## src/rtl/instruction_fetch_pkg.sv

```systemverilog
// instruction_fetch_pkg: shared fetch constants and state encoding (package mips_pkg)
package mips_pkg;
    localparam logic [31:0] NOP_WORD_DEFAULT = 32'h0000_0000;
    localparam logic [31:0] RESET_PC_DEFAULT = 32'h0000_0000;
    localparam logic [31:0] PC_INC = 32'd4;
    typedef enum logic {FETCH, HOLD} fetch_state_t;
endpackage

```

## src/rtl/instruction_fetch_if.sv

```systemverilog
// instruction_fetch_if: request/ready handshake between fetch stage and instruction memory
interface instruction_fetch_if;
    logic imemReq;
    logic [31:0] imemAddr;
    logic imemReady;
    logic [31:0] imemData;
    modport master(output imemReq, imemAddr, input imemReady, imemData);
    modport slave(input imemReq, imemAddr, output imemReady, imemData);
endinterface

```

## src/rtl/instruction_fetch_pc_register.sv

```systemverilog
// pc_register: word-aligned program counter with reset, redirect load and increment
module pc_register
    import mips_pkg::*;
#(
    parameter logic [31:0] RESET_PC = RESET_PC_DEFAULT
) (
    input  logic        clk,
    input  logic        reset,
    input  logic        load,
    input  logic [31:0] loadValue,
    input  logic        inc,
    output logic [31:0] pc
);
    always_ff @(posedge clk)
        if (reset) pc <= RESET_PC & 32'hFFFF_FFFC;
        else if (load) pc <= loadValue & 32'hFFFF_FFFC;
        else if (inc) pc <= pc + PC_INC;
endmodule

```

## src/rtl/instruction_fetch.sv

```systemverilog
// instruction_fetch: PC, memory request FSM and registered instruction output.
// Optional IF_PERF_CNT_EN adds the fetchCount accepted-fetch counter.
module instruction_fetch
    import mips_pkg::*;
#(
    parameter logic [31:0] RESET_PC = RESET_PC_DEFAULT,
    parameter logic [31:0] NOP_WORD = NOP_WORD_DEFAULT
) (
    input  logic                  clk,
    input  logic                  reset,
    input  logic                  stall,
    input  logic                  branchTaken,
    input  logic [31:0]           branchTarget,
    instruction_fetch_if.master   imem,
    output logic [31:0]           instructionOut,
    output logic [31:0]           pcOut,
    output logic [31:0]           pcPlus4Out,
    output logic                  instrValid
`ifdef IF_PERF_CNT_EN
    ,
    output logic [31:0]           fetchCount
`endif
);
    logic [31:0] pc;
    logic accept;
    fetch_state_t state;
    // a redirect discards whatever the memory returns in the same cycle
    assign accept = state == FETCH && imem.imemReady && !branchTaken;
    assign imem.imemReq = !reset && state == FETCH;
    assign imem.imemAddr = pc;
    pc_register #(.RESET_PC(RESET_PC)) u_pc (
        .clk(clk),
        .reset(reset),
        .load(branchTaken),
        .loadValue(branchTarget),
        .inc(accept),
        .pc(pc)
    );
    always_ff @(posedge clk)
        if (reset) begin
            state <= FETCH;
            instrValid <= 1'b0;
            instructionOut <= NOP_WORD;
            pcOut <= '0;
            pcPlus4Out <= '0;
        end else if (accept) begin
            instructionOut <= imem.imemData;
            pcOut <= pc;
            pcPlus4Out <= pc + PC_INC;
            instrValid <= 1'b1;
            state <= stall ? HOLD : FETCH;
        end else if (branchTaken || !stall) begin
            instrValid <= 1'b0;
            instructionOut <= NOP_WORD;
            state <= FETCH;
        end
`ifdef IF_PERF_CNT_EN
    always_ff @(posedge clk)
        if (reset) fetchCount <= '0;
        else if (accept) fetchCount <= fetchCount + 32'd1;
`endif
endmodule

```

## src/flat_wrapper.sv

```systemverilog
// flat-port wrapper written by rule: the top's interface ports become plain ports
module instruction_fetch_flat import mips_pkg::*;
#(
    parameter logic [31:0] RESET_PC = RESET_PC_DEFAULT,
    parameter logic [31:0] NOP_WORD = NOP_WORD_DEFAULT
)
  (clk, reset, stall, branchTaken, branchTarget, instructionOut, pcOut, pcPlus4Out, instrValid, imem_imemReq, imem_imemAddr, imem_imemReady, imem_imemData);
  instruction_fetch_if imem_i ();
  input  logic clk;
  input  logic reset;
  input  logic stall;
  input  logic branchTaken;
  input  logic [31:0] branchTarget;
  output logic [31:0] instructionOut;
  output logic [31:0] pcOut;
  output logic [31:0] pcPlus4Out;
  output logic instrValid;
  output wire logic [$bits(imem_i.imemReq)-1:0] imem_imemReq;
  output wire logic [$bits(imem_i.imemAddr)-1:0] imem_imemAddr;
  input wire logic [$bits(imem_i.imemReady)-1:0] imem_imemReady;
  input wire logic [$bits(imem_i.imemData)-1:0] imem_imemData;
  assign imem_imemReq = imem_i.imemReq;
  assign imem_imemAddr = imem_i.imemAddr;
  assign imem_i.imemReady = imem_imemReady;
  assign imem_i.imemData = imem_imemData;
  instruction_fetch #(.RESET_PC(RESET_PC), .NOP_WORD(NOP_WORD)) u_core (.clk(clk), .reset(reset), .stall(stall), .branchTaken(branchTaken), .branchTarget(branchTarget), .imem(imem_i), .instructionOut(instructionOut), .pcOut(pcOut), .pcPlus4Out(pcPlus4Out), .instrValid(instrValid));
endmodule
```

## config.mk

```make
export PLATFORM = ihp-sg13g2
export DESIGN_NAME = instruction_fetch_flat
export DESIGN_NICKNAME = d
export VERILOG_FILES = /design/src/rtl/instruction_fetch_pkg.sv /design/src/rtl/instruction_fetch_if.sv /design/src/rtl/instruction_fetch_pc_register.sv /design/src/rtl/instruction_fetch.sv /design/src/flat_wrapper.sv
export SDC_FILE = /design/constraint.sdc
export NUM_CORES = 1
export LEC_CHECK = 0
export BUFFER_PORTS_ARGS = -buffer_cell sg13g2_buf_2
export CAP_MARGIN = 20
export CORE_MARGIN = 20
export CORE_UTILIZATION = 58
export CTS_BUF_LIST = sg13g2_buf_4 sg13g2_buf_8
export DETAILED_ROUTE_END_ITERATION = 12
export GPL_TIMING_DRIVEN = 0
export PLACE_DENSITY = 0.95
export RECOVER_POWER = 100
export SETUP_SLACK_MARGIN = 0.3
export SLEW_MARGIN = 30
export SYNTH_ARGS = -nofsm -noshare
export SYNTH_HDL_FRONTEND = slang
export SYNTH_SLANG_ARGS = --single-unit
```

## constraint.sdc

```tcl
create_clock -name clk -period 1.9 [get_ports clk]
set_input_delay 0.19 -clock clk [delete_from_list [all_inputs] [get_ports clk]]
set_output_delay 0.19 -clock clk [all_outputs]
set_load 0.1 [all_outputs]
```

## Yosys cells after proc, flatten, opt, wreduce, memory -nomap -nowiden

Index checks and enable logic that the tools add are counted.

| word-level totals | value |
|---|---|
| register bits | 130 |
| output and inout bits | 130 |
| input port bits | 69 |

| operators by class | value |
|---|---|
| bitwise operators | 1 |
| muxes and demuxes | 8 |
| reduce and logical (&&, ||, !) cells | 10 |
| $add $sub $neg | 1 |

Operators by type and width:

| operator | number |
|---|---|
| two-way mux 32 bit | 4 |
| adder 32 x 3 -> 32 bit, second input constant | 1 |
| two-way mux 1 bit | 4 |
| nonzero test 2 bit | 2 |
| logical AND 1 bit | 3 |
| zero test 1 bit | 3 |
| OR reduction 2 bit | 1 |
| logical OR 1 bit | 1 |
| inverter 1 bit | 1 |

## Depth between registers and ports, before layout

Gate-level depths: netlist (run 1).

| depth | value |
|---|---|
| depth after elaboration | 5 |
| depth in mapped cells | 9 |
| gate-level depth less buffers | 5 |

## By module

A second synthesis (run 1) with hierarchy kept.

| second synthesis, totals | value |
|---|---|
| cells, all modules | 698 |
| area total of the unflattened synthesis | 11425.9 µm² |

Modules (own cells, without submodules):

| module | times used | area each (µm²) | sequential area each (µm²) | cells each |
|---|---|---|---|---|
| instruction_fetch | 1 | 7858.8 | 4702.9 | 451 |
| pc_register | 1 | 3567.1 | 1469.7 | 247 |

## Least setup slack after synthesis (run 1)

OpenSTA, ideal clock, no wires.

| timing | value |
|---|---|
| path kind | register -> register |
| from | register u_core.u_pc.pc[4] |
| to | register u_core.u_pc.pc[21] |
| clock period less this slack | 1580 ps |
| data arrival time | 1452 ps |
| stages on the path, launching flop included | 10 |
| required time | 1772 ps |
| setup slack | 320 ps |
| cells stage by stage | dfrbpq_1 > buf_8 > nand4_1 > buf_4 > or2_1 > buf_4 > buf_8 > nor3_1 > xnor2_1 > a21oi_1 |

| on the way | value |
|---|---|
| word-level cells in the longest chain between the ends | 3 |

RTL lines:

| element | RTL line | RTL |
|---|---|---|
| from (decl) | instruction_fetch_pc_register.sv:12 | `output logic [31:0] pc` |
| from (signal assigned) | instruction_fetch_pc_register.sv:15 | `if (reset) pc <= RESET_PC & 32'hFFFF_FFFC;` |
| from (signal assigned) | instruction_fetch_pc_register.sv:16 | `else if (load) pc <= loadValue & 32'hFFFF_FFFC;` |
| from (signal assigned) | instruction_fetch_pc_register.sv:17 | `else if (inc) pc <= pc + PC_INC;` |
| adder 32 x 3 -> 32 bit | instruction_fetch_pc_register.sv:17 |  |
| two-way mux 32 bit | instruction_fetch_pc_register.sv:17 |  |
| two-way mux 32 bit | instruction_fetch_pc_register.sv:16 |  |

Every way passes these cells. The select of a mux whose other input is x is not followed.
A chain may end at the register's enable or synchronous reset.

## Worst setup path after layout (run 1)

| timing | value |
|---|---|
| from | register u_core.u_pc.pc[2] |
| to | register u_core.pcPlus4Out[19] |

| on the way | value |
|---|---|
| word-level cells in the longest chain between the ends | 1 |

RTL lines:

| element | RTL line | RTL |
|---|---|---|
| adder 32 x 3 -> 32 bit | instruction_fetch.sv:49 | `pcPlus4Out <= pc + PC_INC;` |
| to (signal assigned) | instruction_fetch.sv:49 |  |
| to (decl) | instruction_fetch.sv:17 | `output logic [31:0] pcPlus4Out,` |

Every way passes these cells.

==> impl_metrics.tcl, run 1 <==
set metrics [dict create \
    status "finished with violations" \
    violations "max-fanout violations" \
    finalCriticalPeriod_ns 1.66 \
    clock_path_buffers 3 \
    end_kind "flop" \
    yosysUniqueCellTypes 31 \
    cap_viol_max_count 0 \
    p_leak_uw 0.337 \
    placed_area_um2 14400 \
    stdcell_area_um2 15400 \
    antenna_left 0 \
    maxSlewHeadroom 0.819 \
    tapCellCount 0 \
    fin_ws_ns 0.239 \
    place_ws_ns 0.102 \
    ys_seq_elements 124 \
    grt_pass1_vias 6361 \
    n_antenna_cell 0 \
    critPathMaxStageDelay_ns 0.22 \
    worstSetupStartpointType "flop" \
    syn-instance-count 673 \
    gp_routability_congestion 0.603 \
    slowest_stage "nand4_1" \
    cts_root_buf "buf_8" \
    synthesis.area_um2 11400 \
    grt_usage 0.130 \
    final_max_slew_viol_count 0 \
    dieWidth_um 180 \
    ios 199 \
    cts_tree "built" \
    seq_area_frac_synth 0.534 \
    finalSetupTns_ns 0 \
    core_um2 19000 \
    htreeDepth 5 \
    max_slew.worst_pin.slew_ns 0.454 \
    cts_buffers 49 \
    via_per_inst 6.11 \
    dieArea_um2 32400 \
    yosysMostFrequentCell "dfrbpq_1" \
    path_cells "buf_8 -> buf_8 -> and4_1 -> buf_1 -> nand4_1 -> buf_4 -> buf_4 -> nor3_2 -> xnor2_1 -> a21oi_1" \
    vdd_ir_drop_max_uv 8120 \
    drc_errors 0 \
    syn_to_final_growth_pct 35.0 \
    required_ns 2.05 \
    critPathKind "flop to flop" \
    wl_metal2_um 15900 \
    start_util 0.599 \
    yosys_warnings 1 \
    skew_ns 0.00759 \
    port_buffers 189 \
    clock_latency_ns 0.30 \
    yosysTopAreaCell "dfrbpq_1" \
    holdBufCountCts 0 \
    firstDrtPassIters 4 \
    die_h_um 180 \
    dr_total_vias 6683 \
    dpl.hpwl_um 23500 \
    setup_viol 0 \
    routedWlPerCell_um 30.0 \
    drive_above_1_share 0.145 \
    worst-path-max-fanout 8 \
    clock-sinks 124 \
    routed-wl-metal4_um 2840 \
    fin_hold_ws_ns 0.0865 \
    hold_viol_final 0 \
    powerDensity_nw_per_um2 484 \
    wl_metal3_um 14000 \
    rows 36 \
    hold_path_class "input port to flop" \
    grt_max_degree 17 \
    num-nets-final 1160 \
    cp.arrival_ns 1.81 \
    total_power_uw 7440 \
    drv_fanout 1 \
    finalCritPeriodShare 0.874 \
    antenna_found_initial 0 \
    synthTopCellsByCount "dfrbpq_1, nand2_1, a21oi_1" \
    synth.top_cell.area_share 0.534 \
    rsz0062_at_grt "false" \
    synth_top_flop_cell "dfrbpq_1" \
    drt-initial-drc-count 512 \
    synth_area_leaders "dfrbpq_1, a21oi_1, xnor2_1, nand2_1, nor2_1" \
    gr-total-overflow 0 \
    syn_area_per_cell_um2 16.9 \
    grt_pass1_wl_um 47700 \
    clk_pin_slew_worst_paths_ns 0.02 \
    route.final.wire_length_um 32800 \
    fmax_ghz 0.602 \
]
[flip-flops by register name (all words and copies together), names as in the netlist]
register / cells
u_core.u_pc.pc: 30
u_core.pcOut: 30
u_core.pcPlus4Out: 30
u_core.instructionOut: 32
u_core.instrValid: 1
u_core.state: 1
[stage by stage]
stage | util | instances
after global routing | 0.808 | 1093
after CTS | 0.821 | 1091
final | 0.808 | 1093
after global placement | 0.738 | 990
after detailed placement | 0.756 | 1038
after floorplan | - | 801
[cell type report]
type                       count  area, um^2
buffer                        76         735
clock buffer                  49        1160
clock inverter                 4        21.8
fill                         744        3650
inverter                       8        43.5
multi-input combinational    463        4480
sequential                   124        6070
tie                          130         943
timing repair buffer         239        1900
[critical path: cells and delay by family, from the launching register on]
kind	cells	cell delay (ns)
buf+inv	5	0.63
simple gates	3	0.46
xor+xnor	1	0.12
flops	1	0.20
compound gates	1	0.12
[routing by layer]
layer | track usage | up-vias | part of all wire
Metal1 | - | 3102 | -
Metal2 | 0.335 | 3131 | 0.49
Metal3 | 0.195 | 444 | 0.43
Metal4 | 0.00757 | 6 | 0.087
Metal5 | 0 | - | 0.0013
[cells by family after synthesis]
logic type | Yosys count | share of synthesized area
xor gates and xnor gates | 53 | 0.0676
AOI/OAI and AO/OA | 152 | 0.126
muxes | 1 | 0.00159
and+or+nand+nor | 257 | 0.199
buffers and inverters | 84 | 0.0703
other | 2 | 0.00128
DFF | 124 | 0.534
[power by group]
| part | total (uW) | internal, uW | switching, uW |
|---|---|---|---|
| Sequential | 3740 | 3680 | 59.8 |
| Clock | 2780 | 1890 | 897 |
| Combinational | 914 | 190 | 723 |
[worst paths after layout]
path / startpoint / end / slack, ns / depth (start not counted)
setup / recovery: u_core.u_pc.pc[2] / u_core.pcPlus4Out[19] / 0.24 / 10
hold / removal: branchTarget[11] / u_core.u_pc.pc[11] / 0.09 / 3
setup reg to reg: u_core.u_pc.pc[2] / u_core.pcPlus4Out[19] / 0.24 / 10
hold reg to reg: u_core.pcOut[5] / u_core.pcOut[5] / 0.29 / 2
[layout by cell type, fill, tap and decap left out, types with 4 or more instances in the layout]
cell type and n:
nor3_1 30, xnor2_1 47, inv_1 12, nor4_1 11, o21ai_1 40, buf_2 77
and3_1 5, xor2_1 6, and4_1 4, and2_1 7, nand3_1 14, tiehi 124
buf_8 58, dfrbpq_1 124, tielo 6, buf_4 9, a21oi_1 79, nor3_2 11
buf_1 220, nand2_1 87, nand4_1 13, a22oi_1 33, nor2_1 62
[timing repair]
action,CTS,global route
endpoints found under the setup margin,35,59
gates resized for setup,12,17
setup buffers,0,2
pin swaps,0,3
Note: power is estimated with default switching activity, not from simulation.
==> inputs of run 2 (changes only) <==
- RECOVER_POWER: 100 -> 50
==> run 2 against run 1 <==
- critical path type unchanged
- die area unchanged
- final area up 0.66%
- critical endpoint is now u_core.u_pc.pc[26]
- wire length about the same
- via count unchanged
- highest routed layer unchanged
- the flow still finishes with violations (max-fanout violations)
==> impl_metrics.tcl, run 2 (synthesis gave the netlist of run 1 again) <==
set metrics [dict create \
    dpl.hpwl_um 23500 \
    finalCriticalPeriod_ns 1.60 \
    gr-total-overflow 0 \
    max_slew.worst_pin.slew_ns 0.468 \
    power_frac_clock 0.374 \
    stdcell_area_um2 15500 \
    clock-sinks 124 \
    p_sw_uw 1680 \
    finalCritPeriodShare 0.842 \
    largest_reg_flops 32 \
    drt-initial-drc-count 556 \
    status "finished with violations" \
    required_ns 2.07 \
    rows 36 \
    p_comb_frac 0.123 \
    via_per_inst 6.11 \
    fmax_ghz 0.625 \
    antenna_left 0 \
    maxSlewHeadroom 0.813 \
    dr_total_vias 6683 \
    firstDrtPassIters 4 \
    rsz0062_at_grt "false" \
    hold_path_class "input port to flop" \
    fin_ws_ns 0.301 \
    worst-path-max-fanout 8 \
    skew_ns 0.00791 \
    cts_tree "built" \
    grt_pass1_vias 6361 \
    drive_above_1_share 0.168 \
    hold_viol_final 0 \
    route.final.wire_length_um 32800 \
    start_util 0.599 \
    core_um2 19000 \
    final_core_utilization 0.813 \
    die_h_um 180 \
    p_int_uw 5760 \
    grt_max_degree 17 \
    p_sw_frac 0.226 \
    tapCellCount 0 \
    htreeDepth 5 \
    cts_root_buf "buf_8" \
    placed_area_um2 14400 \
    place_ws_ns 0.102 \
    drc_errors 0 \
    clock_path_buffers 3 \
    violations "max-fanout violations" \
    syn_to_final_growth_pct 35.9 \
    holdBufCountCts 0 \
    dieWidth_um 180 \
    cap_viol_max_count 0 \
    grt_pass1_wl_um 47700 \
    grt_usage 0.130 \
    seqPwrFrac 0.503 \
    routedWlPerCell_um 30.0 \
    largest_register "u_core.instructionOut" \
    num-nets-final 1160 \
    n_antenna_cell 0 \
    dieArea_um2 32400 \
    setup_viol 0 \
    cp.arrival_ns 1.77 \
    p_leak_uw 0.335 \
    vdd_ir_drop_max_uv 8140 \
    ios 199 \
    gp_routability_congestion 0.603 \
    critPathKind "flop to flop" \
    clk_pin_slew_worst_paths_ns 0.02 \
    worstSetupStartpointType "flop" \
    drv_fanout 1 \
    fin_hold_ws_ns 0.0856 \
    port_buffers 189 \
    end_kind "flop" \
    finalSetupTns_ns 0 \
    layout_commonest_cell "buf_1" \
    cts_buffers 49 \
    powerDensity_nw_per_um2 481 \
    final_max_slew_viol_count 0 \
    final_cell_mix "buf_1, tiehi, dfrbpq_1" \
    antenna_found_initial 0 \
    clock_latency_ns 0.30 \
]
## run 2: cell count changes in the layout (fill, tap and decap cells not counted), moves of 6 or more
cell | previous run | this run
buf_1 | 220 | 203
buf_2 | 77 | 93
nor3_1 | 30 | 24
nor3_2 | 11 | 17
## run 2: cell type report
| type | count | area, um^2 |
|---|---|---|
| Inverter | 8 | 43.5 |
| Buffer | 76 | 766 |
| Sequential cell | 124 | 6080 |
| Clock inverter | 4 | 21.8 |
| Timing Repair Buffer | 239 | 1920 |
| Tie cell | 130 | 943 |
| Clock buffer | 49 | 1160 |
| Multi-Input combinational cell | 463 | 4540 |
| Fill cell | 724 | 3550 |
## run 2: worst max-delay path: stages, from the launching register on
cell	delay [ns]
dfrbpq_1	0.20
buf_8	0.09
buf_4	0.11
and3_1	0.12
buf_2	0.10
nand4_1	0.12
buf_4	0.14
buf_8	0.08
buf_2	0.14
nor3_1	0.17
xnor2_1	0.12
a21oi_1	0.08
## run 2: power groups by stage
| stage | Clock (uW) | Sequential [uW] | Combinational [uW] |
|---|---|---|---|
| 6_report | 2780 | 3740 | 918 |
| 5_1_grt | 2920 | 3740 | 965 |
| 4_1_cts | 2770 | 3740 | 919 |
| 3_5_place_dp | 0 | 3760 | 905 |
| 3_3_place_gp | 0 | 3750 | 872 |
| 2_1_floorplan | 0 | 4140 | 271 |
## run 2: repair_timing
| item | in CTS | in global routing |
|---|---|---|
| gates resized for setup | 12 | 17 |
| endpoints found under the setup margin | 35 | 59 |
| hold endpoints to repair | 0 | 0 |
| setup buffers | 0 | 2 |
| gates cloned | 0 | 0 |
| pin swaps | 0 | 3 |
## run 2: stage by stage
stage	std cells	total power (uW)
global route	1093	7630
finish	1093	7440
detailed placement	1038	4670
CTS	1091	7430
global placement	990	4630
floorplan	801	4410
## run 2: final timing paths
path / from / to / slack [ns] / cells after the start
max: u_core.u_pc.pc[6] / u_core.u_pc.pc[26] / 0.30 / 11
min: branchTarget[11] / u_core.u_pc.pc[11] / 0.09 / 3
max reg2reg: u_core.u_pc.pc[6] / u_core.u_pc.pc[26] / 0.30 / 11
min reg2reg: u_core.pcOut[5] / u_core.pcOut[5] / 0.29 / 2
## run 2: metal layers
metal	up-vias	GRT usage	routed length, um
Metal1	3100	-	-
Metal3	463	0.195	13900
Metal5	-	0	76
Metal4	16	0.00757	3240
Metal2	3104	0.335	15600
